--- config.mk ---
export PLATFORM = asap7
export DESIGN_NAME = memacc_flat
export DESIGN_NICKNAME = d
export VERILOG_FILES = /design/src/rtl/memacc_pkg.sv /design/src/rtl/memacc_if.sv /design/src/rtl/memacc_ldext.sv /design/src/rtl/memacc.sv /design/src/flat_wrapper.sv
export SDC_FILE = /design/constraint.sdc
export NUM_CORES = 1
export LEC_CHECK = 0
export ABC_AREA = 1
export CAP_MARGIN = 20
export CORE_MARGIN = 1.2
export CORE_UTILIZATION = 40
export CORNER = BC
export DETAILED_ROUTE_END_ITERATION = 16
export DONT_BUFFER_PORTS = 1
export GPL_TIMING_DRIVEN = 1
export PLACE_DENSITY = 0.61
export SYNTH_ARGS = -nofsm -noshare
export SYNTH_HDL_FRONTEND = slang
export SYNTH_SLANG_ARGS = --single-unit
--- constraint.sdc ---
# times in ps, capacitances in fF
create_clock -name clk -period 340 [get_ports clk]
set_input_delay 68 -clock clk [delete_from_list [all_inputs] [get_ports clk]]
set_output_delay 68 -clock clk [all_outputs]
set_load 2 [all_outputs]
--- src/rtl/memacc_pkg.sv ---
// rtl/memacc_pkg.sv - memory-stage op encodings, FSM states and bus size helpers
package memacc_pkg;

    typedef enum logic [2:0] {
        OP_LB  = 3'd0,
        OP_LBU = 3'd1,
        OP_LH  = 3'd2,
        OP_LHU = 3'd3,
        OP_LW  = 3'd4,
        OP_SB  = 3'd5,
        OP_SH  = 3'd6,
        OP_SW  = 3'd7
    } mem_op_t;

    typedef enum logic [1:0] {
        S_IDLE = 2'd0,
        S_ADDR = 2'd1,
        S_DATA = 2'd2,
        S_DONE = 2'd3
    } state_t;

    localparam logic [1:0] SIZE_BYTE = 2'd0;
    localparam logic [1:0] SIZE_HALF = 2'd1;
    localparam logic [1:0] SIZE_WORD = 2'd2;

    function automatic logic op_is_store(mem_op_t op);
        return (op == OP_SB) || (op == OP_SH) || (op == OP_SW);
    endfunction

    function automatic logic [1:0] op_size(mem_op_t op);
        case (op)
            OP_LB, OP_LBU, OP_SB: return SIZE_BYTE;
            OP_LH, OP_LHU, OP_SH: return SIZE_HALF;
            default:              return SIZE_WORD;
        endcase
    endfunction

    function automatic logic op_aligned(mem_op_t op, logic [1:0] addr_lo);
        case (op_size(op))
            SIZE_HALF: return ~addr_lo[0];
            SIZE_WORD: return addr_lo == 2'b00;
            default:   return 1'b1;
        endcase
    endfunction

    // The bus picks the active lanes from d_addr, so store data is copied to every lane.
    function automatic logic [31:0] store_lanes(mem_op_t op, logic [31:0] wdata);
        case (op_size(op))
            SIZE_BYTE: return {4{wdata[7:0]}};
            SIZE_HALF: return {2{wdata[15:0]}};
            default:   return wdata;
        endcase
    endfunction

endpackage

--- src/rtl/memacc_if.sv ---
// rtl/memacc_if.sv - data-bus request/response signals between memacc and memory
interface memacc_if;
    logic        d_req;
    logic        d_wr;
    logic [1:0]  d_size;
    logic [31:0] d_addr;
    logic [31:0] d_wdata;
    logic        d_addr_ok;
    logic        d_data_ok;
    logic [31:0] d_rdata;

    modport master (
        output d_req, d_wr, d_size, d_addr, d_wdata,
        input  d_addr_ok, d_data_ok, d_rdata
    );

    modport slave (
        input  d_req, d_wr, d_size, d_addr, d_wdata,
        output d_addr_ok, d_data_ok, d_rdata
    );
endinterface

--- src/rtl/memacc_ldext.sv ---
// rtl/memacc_ldext.sv - load lane select and sign/zero extension
module ldext
    import memacc_pkg::*;
(
    input  logic [31:0] i_rdata,
    input  logic [1:0]  i_addr,
    input  mem_op_t     i_op,
    output logic [31:0] o_data
);

    logic [7:0]  w_byte;
    logic [15:0] w_half;

    always_comb begin
        w_byte = i_rdata[{i_addr, 3'b000} +: 8];
        w_half = i_addr[1] ? i_rdata[31:16] : i_rdata[15:0];
        o_data = '0;
        case (i_op)
            OP_LB:   o_data = {{24{w_byte[7]}}, w_byte};
            OP_LBU:  o_data = {24'd0, w_byte};
            OP_LH:   o_data = {{16{w_half[15]}}, w_half};
            OP_LHU:  o_data = {16'd0, w_half};
            OP_LW:   o_data = i_rdata;
            default: o_data = '0;
        endcase
    end

endmodule

--- src/rtl/memacc.sv ---
// rtl/memacc.sv - memory-stage access unit: alignment check, bus handshake, load extend
module memacc
    import memacc_pkg::*;
#(
    parameter int BUS_TIMEOUT = 255
) (
    input  logic        clk,
    input  logic        rst_n,
    input  logic        in_valid,
    input  mem_op_t     in_op,
    input  logic [31:0] in_addr,
    input  logic [31:0] in_wdata,
    input  logic [4:0]  in_regf,
    input  logic        flush,
    output logic        stall,
    output logic        out_valid,
    output logic [31:0] out_data,
    output logic [4:0]  out_regf,
    output logic        out_adel,
    output logic        out_ades,
    output logic        bus_err,
    memacc_if.master    bus
);

    state_t      r_state;
    state_t      w_state_nxt;
    mem_op_t     r_op;
    logic [31:0] r_addr;
    logic [31:0] r_wdata;
    logic        r_wr;
    logic [1:0]  r_size;
    logic [4:0]  r_regf;
    logic [31:0] r_result;
    logic        r_adel;
    logic        r_ades;
    logic        r_berr;
    logic        r_flushed;
    logic [31:0] r_cnt;

    logic        w_accept;
    logic        w_aligned;
    logic        w_is_store;
    logic        w_capture;
    logic        w_timeout;
    logic        w_expired;
    logic        w_drop;
    logic [31:0] w_ld_data;

    ldext u_ldext (
        .i_rdata (bus.d_rdata),
        .i_addr  (r_addr[1:0]),
        .i_op    (r_op),
        .o_data  (w_ld_data)
    );

    assign w_aligned  = op_aligned(in_op, in_addr[1:0]);
    assign w_is_store = op_is_store(in_op);
    assign w_expired  = (BUS_TIMEOUT != 0) && (r_cnt == 32'(BUS_TIMEOUT - 1));
    assign w_drop     = r_flushed || flush;

    always_comb begin
        w_state_nxt = r_state;
        w_accept    = 1'b0;
        w_capture   = 1'b0;
        w_timeout   = 1'b0;
        case (r_state)
            S_IDLE: begin
                if (in_valid && !flush) begin
                    w_accept    = 1'b1;
                    w_state_nxt = w_aligned ? S_ADDR : S_DONE;
                end
            end
            S_ADDR: begin
                if (flush) begin
                    w_state_nxt = S_IDLE;
                end else if (bus.d_addr_ok) begin
                    w_state_nxt = S_DATA;
                end else if (w_expired) begin
                    w_timeout   = 1'b1;
                    w_state_nxt = S_DONE;
                end
            end
            S_DATA: begin
                // A flushed op still waits for its data so the bus is never left mid-transfer.
                if (bus.d_data_ok) begin
                    w_capture   = 1'b1;
                    w_state_nxt = w_drop ? S_IDLE : S_DONE;
                end else if (w_expired) begin
                    w_timeout   = 1'b1;
                    w_state_nxt = w_drop ? S_IDLE : S_DONE;
                end
            end
            default: w_state_nxt = S_IDLE;
        endcase
    end

    always_ff @(posedge clk or negedge rst_n) begin
        if (!rst_n) begin
            r_state <= S_IDLE;
        end else begin
            r_state <= w_state_nxt;
        end
    end

    always_ff @(posedge clk or negedge rst_n) begin
        if (!rst_n) begin
            r_op      <= OP_LB;
            r_addr    <= '0;
            r_wdata   <= '0;
            r_wr      <= 1'b0;
            r_size    <= SIZE_BYTE;
            r_regf    <= '0;
            r_result  <= '0;
            r_adel    <= 1'b0;
            r_ades    <= 1'b0;
            r_berr    <= 1'b0;
            r_flushed <= 1'b0;
            r_cnt     <= '0;
        end else begin
            if (w_accept) begin
                r_op      <= in_op;
                r_addr    <= in_addr;
                r_wdata   <= store_lanes(in_op, in_wdata);
                r_wr      <= w_is_store;
                r_size    <= op_size(in_op);
                r_regf    <= (w_aligned && !w_is_store) ? in_regf : 5'd0;
                r_adel    <= !w_aligned && !w_is_store;
                r_ades    <= !w_aligned && w_is_store;
                r_berr    <= 1'b0;
                r_result  <= '0;
                r_flushed <= 1'b0;
            end
            if (w_capture) begin
                r_result <= r_wr ? 32'd0 : w_ld_data;
            end
            if (w_timeout) begin
                r_berr <= 1'b1;
            end
            if (r_state == S_DATA && flush) begin
                r_flushed <= 1'b1;
            end
            if (w_state_nxt != r_state) begin
                r_cnt <= '0;
            end else if (r_state == S_ADDR || r_state == S_DATA) begin
                r_cnt <= r_cnt + 32'd1;
            end
        end
    end

    // Gating with rst_n keeps stall low while reset is held even if in_valid is high.
    assign stall = rst_n && ((r_state == S_IDLE && in_valid && !flush) ||
                             r_state == S_ADDR || r_state == S_DATA);

    assign out_valid = (r_state == S_DONE);
    assign out_data  = out_valid ? r_result : 32'd0;
    assign out_regf  = out_valid ? r_regf : 5'd0;
    assign out_adel  = out_valid && r_adel;
    assign out_ades  = out_valid && r_ades;
    assign bus_err   = out_valid && r_berr;

    assign bus.d_req   = (r_state == S_ADDR);
    assign bus.d_wr    = r_wr;
    assign bus.d_size  = r_size;
    assign bus.d_addr  = r_addr;
    assign bus.d_wdata = r_wdata;

endmodule

--- src/flat_wrapper.sv ---
// flat-port wrapper written by rule: the top's interface ports become plain ports
module memacc_flat import memacc_pkg::*;
#(
    parameter int BUS_TIMEOUT = 255
)
  (clk, rst_n, in_valid, in_op, in_addr, in_wdata, in_regf, flush, stall, out_valid, out_data, out_regf, out_adel, out_ades, bus_err, bus_d_req, bus_d_wr, bus_d_size, bus_d_addr, bus_d_wdata, bus_d_addr_ok, bus_d_data_ok, bus_d_rdata);
  memacc_if bus_i ();
  input  logic clk;
  input  logic rst_n;
  input  logic in_valid;
  input  mem_op_t in_op;
  input  logic [31:0] in_addr;
  input  logic [31:0] in_wdata;
  input  logic [4:0] in_regf;
  input  logic flush;
  output logic stall;
  output logic out_valid;
  output logic [31:0] out_data;
  output logic [4:0] out_regf;
  output logic out_adel;
  output logic out_ades;
  output logic bus_err;
  output wire logic [$bits(bus_i.d_req)-1:0] bus_d_req;
  output wire logic [$bits(bus_i.d_wr)-1:0] bus_d_wr;
  output wire logic [$bits(bus_i.d_size)-1:0] bus_d_size;
  output wire logic [$bits(bus_i.d_addr)-1:0] bus_d_addr;
  output wire logic [$bits(bus_i.d_wdata)-1:0] bus_d_wdata;
  input wire logic [$bits(bus_i.d_addr_ok)-1:0] bus_d_addr_ok;
  input wire logic [$bits(bus_i.d_data_ok)-1:0] bus_d_data_ok;
  input wire logic [$bits(bus_i.d_rdata)-1:0] bus_d_rdata;
  assign bus_d_req = bus_i.d_req;
  assign bus_d_wr = bus_i.d_wr;
  assign bus_d_size = bus_i.d_size;
  assign bus_d_addr = bus_i.d_addr;
  assign bus_d_wdata = bus_i.d_wdata;
  assign bus_i.d_addr_ok = bus_d_addr_ok;
  assign bus_i.d_data_ok = bus_d_data_ok;
  assign bus_i.d_rdata = bus_d_rdata;
  memacc #(.BUS_TIMEOUT(BUS_TIMEOUT)) u_core (.clk(clk), .rst_n(rst_n), .in_valid(in_valid), .in_op(in_op), .in_addr(in_addr), .in_wdata(in_wdata), .in_regf(in_regf), .flush(flush), .stall(stall), .out_valid(out_valid), .out_data(out_data), .out_regf(out_regf), .out_adel(out_adel), .out_ades(out_ades), .bus_err(bus_err), .bus(bus_i));
endmodule
# Word level (Yosys, flattened, before mapping)
# Index checks and enable logic that the tools add are counted.
[classes]
n_addsub = 1
n_eq_ne = 18
n_shift = 1
mux = 35
bitwise_logic = 1
reduce_logical = 31
[ops]
columns = ["op", "n"]
rows = [
  ["two-way mux 32 bit", 6],
  ["one-hot mux 32 bit (5 select lines)", 1],
  ["one-hot mux 32 bit (2 select lines)", 1],
  ["adder 32 x 1 -> 32 bit (second input constant)", 1],
  ["== test 32 x 8 -> 1 bit (second input constant)", 1],
  ["indexed part select 32 x 6 -> 8 bit", 1],
  ["two-way mux 2 bit", 9],
  ["two-way mux 16 bit", 1],
  ["== test 3 x 2 -> 1 bit (second input constant)", 4],
  ["== test 3 bit (second input constant)", 4],
  ["logical AND 1 bit", 11],
  ["two-way mux 1 bit", 11],
  ["two-way mux 5 bit", 2],
  ["nonzero test 2 bit", 4],
  ["== test 2 x 1 -> 1 bit (second input constant)", 3],
  ["== test 2 bit (second input constant)", 3],
  ["== test 3 x 1 -> 1 bit (second input constant)", 2],
  ["zero test 2 bit", 3],
  ["zero test 3 bit", 2],
  ["logical OR 1 bit", 6],
  ["one-hot mux 2 bit (3 select lines)", 1],
  ["OR reduction 3 bit", 2],
  ["one-hot mux 1 bit (2 select lines)", 2],
  ["one-hot mux 2 bit (2 select lines)", 1],
  ["3 further kinds", 5],
]
[totals]
regBits = 145
in_bits = 110
out_inout_bits = 110
elab_cells = 100

# Longest topological paths before layout
# Gate-level depths: netlist (run 1).
[depth]
ltp_word = 10
mapped_depth = 12
depth_no_buf = 11

# Modules after synthesis
# Synthesis (run 1) repeated with hierarchy kept, for this count alone.
[unflattened]
hier_cells = 1021
area_unflattened_um2 = 136.133
[by_module_without_submodules]
columns = ["mod", "instances", "cells_per_inst", "area_per_inst_um2", "seq_area_each_um2"]
rows = [
  ["memacc", 1, 833, 118.113, 54.967],
  ["ldext", 1, 188, 18.021, 0.000],
]

# Least setup slack after synthesis (run 1)
# OpenSTA, ideal clock, no wires.
[synth_path]
path_type = "input port to output port"
startpoint = "input port in_valid"
endpoint = "output port stall"
arrival_ps = 188.5
required_ps = 272.0
slack_ps = 83.5
stages = 6
path_buffers = 2
cell_sequence = "AND2x2 > NAND2x2 > INVx1 > BUFx2 > BUFx2 > OA21x2"
[synth_between]
elab_chain_len = 5
[synth_rtl]
columns = ["item", "line_no", "rtl"]
rows = [
  ["from (decl)", "flat_wrapper.sv:10", "input logic in_valid;"],
  ["logical AND 1 bit (2 in a row)", "memacc.sv:151", "assign stall = rst_n && ((r_state == S_IDLE && in_valid && !flush) ||"],
  ["logical OR 1 bit", "memacc.sv:151", ""],
  ["logical OR 1 bit", "memacc.sv:152", "r_state == S_ADDR || r_state == S_DATA);"],
  ["logical AND 1 bit", "memacc.sv:151", ""],
  ["to (decl)", "flat_wrapper.sv:16", "output logic stall;"],
]
# Every way passes these cells.

# Worst setup path after layout (run 1)
[layout_path]
startpoint = "register u_core.r_state[0]"
endpoint = "output port stall"
[layout_between]
elab_chain_len = 6
word_cells_on_any_way = 8
classes_between = "eq/ne: 2; reduce/logical: 6"
[layout_rtl]
columns = ["item", "line_no", "rtl"]
rows = [
  ["from (decl)", "memacc.sv:25", "state_t r_state;"],
  ["from (signal assigned)", "memacc.sv:101", "r_state <= w_state_nxt;"],
  ["zero test 2 bit", "memacc.sv:151", ""],
  ["logical AND 1 bit (2 in a row)", "memacc.sv:151", ""],
  ["logical OR 1 bit", "memacc.sv:151", ""],
  ["logical OR 1 bit *", "memacc.sv:152", ""],
  ["logical AND 1 bit *", "memacc.sv:151", ""],
]
# Every way passes the cells marked *; elsewhere a longest branch is shown, timed or not.

==> results.py, run 1 <==
metrics = {
    "route": {
        "dr.pass1.iters": 4,
        "num_vias": 8617,
        "avgRoutedWirePerCell_um": 2.49,
        "vias_per_cell": 7.31,
        "totalWireLength_um": 2930,
        "drc": 0,
        "antenna_left": 0,
        "drt_first_iter_violations": 189,
    },
    "place": {
        "post-place-ws_ps": 66.0,
        "routabilityCongestion": 0.575,
        "portBuffers": 0,
        "hpwl_um": 2120,
    },
    "logic_synthesis": {
        "synth_xor_area_frac": 0.0214,
        "post_synth_instance_area_um2": 127,
        "yosysTopAreaCell": "DFFASRHQNx1",
        "synth_top_area_frac": 0.432,
        "synth_seq_cells": 145,
        "synthTopCellsByArea": "DFFASRHQNx1, AO21x1, INVx1, AND2x2, AND3x1",
        "synth_fa_ha_area_frac": 0,
        "dominantRegCellSynth": "DFFASRHQNx1",
        "synthDistinctLibCells": 42,
        "synthesis.instances": 911,
        "synthArstFlopShare": 1.00,
        "synth_warnings": 1,
        "yosysSeqAreaShare": 0.432,
        "avgSynthCellArea_um2": 0.140,
        "synth_most_common_cell": "INVx1",
        "synth_compound_area_frac": 0.188,
        "synth_comb_area_leader": "simple AND/OR/NAND/NOR gates",
        "ys_top_cells_by_count": "INVx1, DFFASRHQNx1, AO21x1",
        "synth-simple-area-share": 0.260,
    },
    "floorplan": {
        "core_area_um2": 312,
        "rows": 65,
        "die_h_um": 20.2,
        "ios": 220,
        "start_util": 0.408,
        "die-area_um2": 410,
        "die_w_um": 20.2,
    },
    "power": {
        "power_leakage_nw": 64.4,
        "power_density_mw_per_mm2": 21200,
        "peakVddDrop_mv": 5.45,
    },
    "layout": {
        "antenna_cells": 0,
        "nets": 1145,
        "layout-drive-gt1-share": 0.197,
        "fillerInstances": 1576,
        "syn_to_final_growth_pct": 9.75,
        "utilization": 0.448,
    },
    "worst_hold_path": {
        "whs_path_depth": 2,
        "min_from": "in_wdata[22]",
        "worstHoldEndpoint": "u_core.bus.d_wdata[22]$_DFFE_PN0P_",
        "hp-class": "input port to flip-flop",
    },
    "worst_setup_path": {
        "rrSetupSlack_ps": 60,
        "end_kind": "primary output",
        "crit_required_ps": 272,
        "cp_num_buf_inv": 2,
        "arrival_ps": 260,
        "cp_slowest_cell": "DFFASRHQNx1",
        "critical_path.startpoint_type": "flip-flop",
        "crit_path_max_fanout": 17,
        "max_stage_delay_ps": 66,
        "reg2reg_depth": 11,
        "r2r_end": "u_core.r_cnt[16]$_DFFE_PN0P_",
        "crit_family": "flip-flops",
        "cp_cell_sequence": "INVx3 -> NOR2x2 -> OR2x2 -> BUFx3 -> OA21x2",
        "r2r_start": "u_core.r_state[0]$_DFF_PN0_",
        "path_class": "flip-flop to primary output",
    },
    "clock_tree": {
        "clkTransAtPathRegs_ps": 15,
        "cts.sinks": 145,
        "cts_buffer_depth": 2,
        "cts_buffers": 17,
        "cts_root_buf": "BUFx4",
        "cts_max_level": 4,
        "clkLatencyLatePin_ps": 64,
        "cts_tree": "done",
    },
    "grt": {
        "grt_pass1_wl_um": 4380,
        "grt_usage": 0.0851,
        "grt_overflow": 0,
        "grt_pass1_vias": 7659,
        "grt_max_degree": 112,
    },
    "sta": {
        "rsz0062_at_grt": "no",
        "fin_skew_ps": 5.92,
        "max_freq_mhz": 3050,
        "period_share": 0.965,
        "maxSlewHeadroom": 0.471,
        "finalSetupTns_ps": 0,
        "hold_violations": 0,
        "worst_pin_slew_ps": 169,
        "post-route-min-period_ps": 328,
        "finalSetupViolCount": 0,
        "setup_ws_ps": 12.1,
        "maxSlewViolCount": 0,
    },
    "job": {
        "maxCapViolCount": 0,
    },
    "status": {
        "status": "finished clean",
    },
}
==> worst max-delay path by stage <==
stage,startpoint,end,slack [ps],cells after the start
2_1_floorplan,in_valid,stall,84,6
3_3_place_gp,in_op[0],u_core.r_cnt[13]$_DFFE_PN0P_,69,9
3_5_place_dp,in_op[0],u_core.r_cnt[27]$_DFFE_PN0P_,66,9
4_1_cts,u_core.r_state[1]$_DFF_PN0_,stall,3,5
5_1_grt,u_core.r_state[1]$_DFF_PN0_,stall,4,5
6_report,u_core.r_state[0]$_DFF_PN0_,stall,12,5
==> cell type report <==
type / instances / area (µm²) / area share
Tie cell: 145 / 6.34 / 0.0454
Clock buffer: 21 / 3.98 / 0.0285
Inverter: 162 / 7.22 / 0.0516
Sequential cell: 145 / 55.0 / 0.393
Clock inverter: 11 / 1.94 / 0.0139
Tap cell: 130 / 3.79 / 0.0271
Multi-Input combinational cell: 547 / 59.9 / 0.428
Timing Repair Buffer: 17 / 1.66 / 0.0119
==> kinds of logic (layout without fill, tap and decap cells) <==
logic type | count (synthesis) | in the layout
xor gates and xnor gates | 17 | 17
buffers and inverters | 218 | 211
AOI/OAI and AO/OA | 212 | 212
other | 1 | 145
and+or+nand+nor | 318 | 318
DFF | 145 | 145
==> layer usage <==
layer	track usage	wire (µm)	up-vias
M2	0.187	1040	4756
M4	0.0407	367	156
M7	0	0	-
M1	-	-	3099
M6	0	0	0
M3	0.159	1330	604
M5	0.0339	198	2
==> power by group <==
part | internal [W] | switching [W] | leakage [nW]
registers | 0.000902 | 0.000141 | 15.7
logic | 0.000452 | 0.000834 | 44.1
clock network | 0.000349 | 0.000293 | 4.63
total | 0.00170 | 0.00127 | 64.4
==> placed cells by master, fill, tap and decap left out, drive strengths merged, types with 16 or more instances in the layout <==
master	instances
AO32	23
AOI211	16
NAND2	52
BUF	38
DFFASRHQN	145
AND2	75
TIEHI	145
OAI22	24
INV	169
AND3	79
AO21	96
NAND3	28
NOR2	64
==> flip-flops by register name, indices dropped and copies added, names as in the netlist <==
signal and flops:
u_core.bus.d_addr 32, u_core.bus.d_size 2, u_core.bus.d_wdata 32, u_core.bus.d_wr 1
u_core.r_adel 1, u_core.r_ades 1, u_core.r_berr 1, u_core.r_cnt 32
u_core.r_flushed 1, u_core.r_op 3, u_core.r_regf 5, u_core.r_result 32
u_core.r_state 2
==> timing repair <==
action	in CTS	in global routing
hold buffers	2	1
endpoints found under the hold margin	111	1
endpoints found under the setup margin	0	1
setup buffers	0	1
==> through the flow <==
stage          cell area [µm²]  instances  total power (W)  hold slack (ps)
6_report                   140       1178          0.00297             4.78
3_5_place_dp               133       1142          0.00233             39.1
4_1_cts                    140       1176          0.00298             2.02
3_3_place_gp               133       1142          0.00232             38.7
2_1_floorplan              134       1055          0.00227             36.9
5_1_grt                    140       1178          0.00308            0.243
No activity file was read; power rests on OpenSTA's default activity.
==> run 2: changes to the inputs <==
--- a/config.mk
+++ b/config.mk
@@ -10,6 +10,7 @@
 export CORE_MARGIN = 1.2
 export CORE_UTILIZATION = 40
 export CORNER = BC
+export CTS_BUF_LIST = BUFx4_ASAP7_75t_R
 export DETAILED_ROUTE_END_ITERATION = 16
 export DONT_BUFFER_PORTS = 1
 export GPL_TIMING_DRIVEN = 1
==> constraint.sdc (replaced) <==
# times in ps, capacitances in fF
create_clock -name clk -period 340 [get_ports clk]
set_input_delay 17 -clock clk [delete_from_list [all_inputs] [get_ports clk]]
set_output_delay 17 -clock clk [all_outputs]
set_load 2 [all_outputs]
==> results.py, run 2 (same netlist as run 1, synthesis figures left out) <==
metrics = {
    "status": {
        "status": "finished clean",
    },
    "clock_tree": {
        "clkLatencyLatePin_ps": 59,
        "cts_max_level": 4,
        "cts_buffers": 17,
        "postCtsSetupRepairBufs": 0,
        "hold_buffers": 239,
        "cts_tree": "done",
        "cts_root_buf": "BUFx4",
        "cts.sinks": 145,
        "clkTransAtPathRegs_ps": 22,
        "cts_buffer_depth": 2,
    },
    "floorplan": {
        "die-area_um2": 410,
        "die_w_um": 20.2,
        "core_area_um2": 312,
        "die_h_um": 20.2,
        "rows": 65,
        "ios": 220,
        "start_util": 0.408,
    },
    "layout": {
        "layout_commonest_cell": "BUFx2",
        "antenna_cells": 0,
        "layout_common_cells": "BUFx2, INVx1, DFFASRHQNx1, TIEHIx1, AO21x1",
        "final_cells": 1559,
        "layout-drive-gt1-share": 0.411,
        "syn_to_final_growth_pct": 30.0,
        "nets": 1526,
    },
    "worst_setup_path": {
        "end_kind": "flip-flop",
        "crit_path_max_fanout": 82,
        "critical_path.startpoint_type": "flip-flop",
        "reg2reg_depth": 8,
        "path_class": "flip-flop to flip-flop",
        "arrival_ps": 362,
        "crit_required_ps": 386,
    },
    "sta": {
        "finalSetupTns_ps": 0,
        "hold_violations": 0,
        "finalSetupViolCount": 0,
        "max_freq_mhz": 3160,
        "rsz0062_at_grt": "no",
        "setup_ws_ps": 23.5,
        "worst_pin_slew_ps": 186,
        "whs_ps": 3.33,
        "maxSlewHeadroom": 0.418,
        "maxSlewViolCount": 0,
        "post-route-min-period_ps": 317,
        "fin_skew_ps": 5.79,
        "period_share": 0.931,
    },
    "route": {
        "antenna_left": 0,
        "avgRoutedWirePerCell_um": 2.10,
        "drc": 0,
        "num_vias": 10600,
        "drt-m2-wl_um": 1090,
        "dr.pass1.iters": 4,
        "drt_first_iter_violations": 211,
        "wl_m3_um": 1600,
        "wl_m4_um": 390,
        "vias_per_cell": 6.80,
        "totalWireLength_um": 3280,
    },
    "power": {
        "finalPower_w": 0.00322,
        "peakVddDrop_mv": 4.78,
        "power_density_mw_per_mm2": 19500,
        "power_leakage_nw": 80.9,
    },
    "grt": {
        "grt_usage": 0.0901,
        "grt_pass1_wl_um": 4710,
        "grt_overflow": 0,
        "grt_max_degree": 112,
        "grt_pass1_vias": 8939,
    },
    "place": {
        "routabilityCongestion": 0.579,
        "post-place-ws_ps": 49.0,
        "dp_cells": 1143,
        "portBuffers": 0,
        "hpwl_um": 2110,
    },
    "worst_hold_path": {
        "hp-class": "input port to flip-flop",
        "whs_path_depth": 5,
    },
    "job": {
        "maxCapViolCount": 0,
    },
}
run 2: per-layer routing:
layer  global-route usage  vias up  part of all wire
M4                 0.0330      187              0.12
M7                      0        -                 0
M2                  0.197     5710              0.33
M3                  0.179      843              0.49
M1                      -     3861                 -
M6                      0        0                 0
M5                 0.0329        0             0.062
run 2: layout make-up:
| cell class | count | area [µm²] |
|---|---|---|
| Multi-Input combinational cell | 547 | 59.9 |
| Clock buffer | 18 | 1.84 |
| Clock inverter | 14 | 1.91 |
| Timing Repair Buffer | 398 | 29.6 |
| Fill cell | 1515 | 146 |
| Tie cell | 145 | 6.34 |
| Tap cell | 130 | 3.79 |
| Inverter | 162 | 7.22 |
| Sequential cell | 145 | 55.0 |
run 2: worst max-delay path: stages, from the launching register on:
cell and delay (ps):
DFFASRHQNx1 71, INVx4 19, NOR2x2 13, NAND2x2 12, BUFx3 63, AND2x4 30
INVx2 31, OAI22x1 23, BUFx2 18
run 2: path summary, 6_finish.rpt:
path	slack [ps]	from	end
setup / recovery	23	u_core.r_state[1]$_DFF_PN0_	u_core.r_result[29]$_DFFE_PN0P_
hold / removal	3	in_op[0]	u_core.r_ades$_DFFE_PN0P_
setup reg to reg	23	u_core.r_state[1]$_DFF_PN0_	u_core.r_result[29]$_DFFE_PN0P_
hold reg to reg	39	u_core.r_result[1]$_DFFE_PN0P_	u_core.r_result[1]$_DFFE_PN0P_
max in group asynchronous	233	rst_n	u_core.r_result[12]$_DFFE_PN0P_
min in group asynchronous	6	rst_n	u_core.bus.d_wdata[27]$_DFFE_PN0P_
run 2: per-stage QoR:
stage          instance area (µm²)   util
2_1_floorplan                  134      -
3_3_place_gp                   133  0.428
3_5_place_dp                   133  0.428
4_1_cts                        155  0.496
5_1_grt                        166  0.531
6_report                       166  0.531
run 2: power breakdown:
group	internal [W]	switching (W)	leakage (nW)
sequential	0.000898	0.000144	15.7
combinational	0.000793	0.000966	62.9
clock	0.000154	0.000269	2.34
==> run 3: changes to the inputs <==
--- a/config.mk
+++ b/config.mk
@@ -7,7 +7,6 @@
 export LEC_CHECK = 0
 export ABC_AREA = 1
 export CAP_MARGIN = 20
-export CORE_MARGIN = 1.2
 export CORE_UTILIZATION = 40
 export CORNER = BC
 export CTS_BUF_LIST = BUFx4_ASAP7_75t_R
==> results.py, run 3 (same netlist as run 1, synthesis figures left out) <==
metrics = {
    "layout": {
        "layout-drive-gt1-share": 0.418,
        "nets": 1544,
        "syn_to_final_growth_pct": 32.0,
        "layout_commonest_cell": "BUFx2",
        "stdcell_area_um2": 168,
        "fillerInstances": 1484,
        "layout_common_cells": "BUFx2, INVx1, DFFASRHQNx1, TIEHIx1, AO21x1",
        "antenna_cells": 0,
    },
    "place": {
        "portBuffers": 0,
        "routabilityCongestion": 0.588,
        "placed_area_um2": 134,
        "hpwl_um": 2080,
    },
    "worst_setup_path": {
        "cp_common_cell": "BUFx3",
        "crit_start": "u_core.r_state[0]$_DFF_PN0_",
        "crit_required_ps": 323,
        "cp_num_buf_inv": 3,
        "end_kind": "primary output",
        "max_stage_delay_ps": 69,
        "r2r_end": "u_core.bus.d_wdata[24]$_DFFE_PN0P_",
        "critPathCapture": "stall",
        "crit_family": "buffers and inverters",
        "arrival_ps": 319,
        "path_depth": 6,
        "crit_path_max_fanout": 57,
        "r2r_start": "u_core.r_state[0]$_DFF_PN0_",
        "rrSetupSlack_ps": 25,
        "cp_cell_sequence": "AND2x2 -> NAND2x2 -> BUFx3 -> INVx1 -> BUFx3 -> OA21x2",
        "cp_slowest_cell": "DFFASRHQNx1",
        "path_class": "flip-flop to primary output",
        "reg2reg_depth": 9,
        "critical_path.startpoint_type": "flip-flop",
    },
    "worst_hold_path": {
        "hp-class": "input port to flip-flop",
    },
    "sta": {
        "whs_ps": 2.46,
        "maxSlewHeadroom": 0.205,
        "maxSlewViolCount": 0,
        "max_freq_mhz": 2970,
        "post-route-min-period_ps": 336,
        "worst_pin_slew_ps": 254,
        "period_share": 0.990,
        "hold_violations": 0,
        "fin_skew_ps": 6.90,
        "finalSetupViolCount": 0,
    },
    "job": {
        "maxCapViolCount": 0,
    },
    "route": {
        "avgRoutedWirePerCell_um": 2.08,
        "drc": 0,
        "vias_per_cell": 6.71,
        "drt_first_iter_violations": 215,
        "antenna_left": 0,
        "num_vias": 10600,
        "totalWireLength_um": 3280,
        "dr.pass1.iters": 4,
    },
    "floorplan": {
        "die_w_um": 19.8,
        "ios": 220,
        "die_h_um": 19.8,
        "core_area_um2": 312,
        "die-area_um2": 394,
        "rows": 65,
        "start_util": 0.408,
    },
    "clock_tree": {
        "clkLatencyLatePin_ps": 60,
        "cts_tree": "done",
        "clkTransAtPathRegs_ps": 21,
        "cts_root_buf": "BUFx4",
        "cts_max_level": 4,
        "cts_buffer_depth": 2,
        "cts.sinks": 145,
        "cts_buffers": 17,
    },
    "grt": {
        "grt_usage": 0.0933,
        "grt_max_degree": 107,
        "grt_overflow": 0,
        "grt_pass1_wl_um": 4680,
        "grt_pass1_vias": 9107,
    },
    "power": {
        "peakVddDrop_mv": 5.01,
        "power_leakage_nw": 82.0,
        "power_density_mw_per_mm2": 19500,
    },
    "status": {
        "status": "finished clean",
    },
}
-- run 3: worst register-to-register path: cells and delay by family (launching register included) --
kind                   cells  stage delay [ps]
buffers and inverters      5              139
and+or+nand+nor            2               45
DFF                        1               69
AOI/OAI and AO/OA          2               60
-- run 3: how the worst min path moves through the flow --
stage                          startpoint                            endpoint  slack, ps  cells after the start
after global routing      bus_d_rdata[28]     u_core.r_result[28]$_DFFE_PN0P_       0.05                      5
after CTS                        in_op[2]          u_core.r_op[2]$_DFFE_PN0P_        -29                      3
after floorplan                     rst_n    u_core.bus.d_addr[0]$_DFFE_PN0P_        0.1                      0
after global placement              rst_n  u_core.bus.d_wdata[14]$_DFFE_PN0P_          8                      0
final                     bus_d_rdata[28]     u_core.r_result[28]$_DFFE_PN0P_          2                      5
after detailed placement            rst_n  u_core.bus.d_wdata[30]$_DFFE_PN0P_          8                      0
-- run 3: layout make-up --
type | instances | area (µm²) | area share
Multi-Input combinational cell | 547 | 59.9 | 0.356
Sequential cell | 145 | 55.0 | 0.327
Timing Repair Buffer | 416 | 30.8 | 0.183
Inverter | 162 | 7.22 | 0.0429
Tie cell | 145 | 6.34 | 0.0377
Tap cell | 130 | 3.79 | 0.0226
Clock inverter | 15 | 3.31 | 0.0197
Clock buffer | 17 | 1.74 | 0.0103
-- run 3: report_power, final --
group          total (W)  internal (W)  switching, W
Sequential       0.00104      0.000898      0.000142
Clock           0.000458      0.000160      0.000298
Combinational    0.00177      0.000809      0.000963
-- run 3: metrics by stage --
stage,total power [W],TNS (ps),worst slack (ps),utilization,instances
after floorplan,0.00227,0,120,-,1055
after global placement,0.00233,0,67.1,0.428,1143
after detailed placement,0.00233,0,66.5,0.428,1143
after CTS,0.00310,0,11.5,0.500,1411
after global routing,0.00338,-5.93,-5.93,0.539,1577
final,0.00327,0,3.54,0.539,1577
-- run 3: timing repair --
action	CTS	global route
hold endpoints to repair	257	96
setup buffers	0	1
hold buffers	236	165
endpoints found under the setup margin	0	1
-- run 3: layer usage --
layer	track usage	vias up	wire length (µm)
M3	0.188	870	1620
M4	0.0345	180	406
M6	0	2	0
M2	0.201	5624	1070
M7	0	-	0
M1	-	3897	-
M5	0.0330	4	182
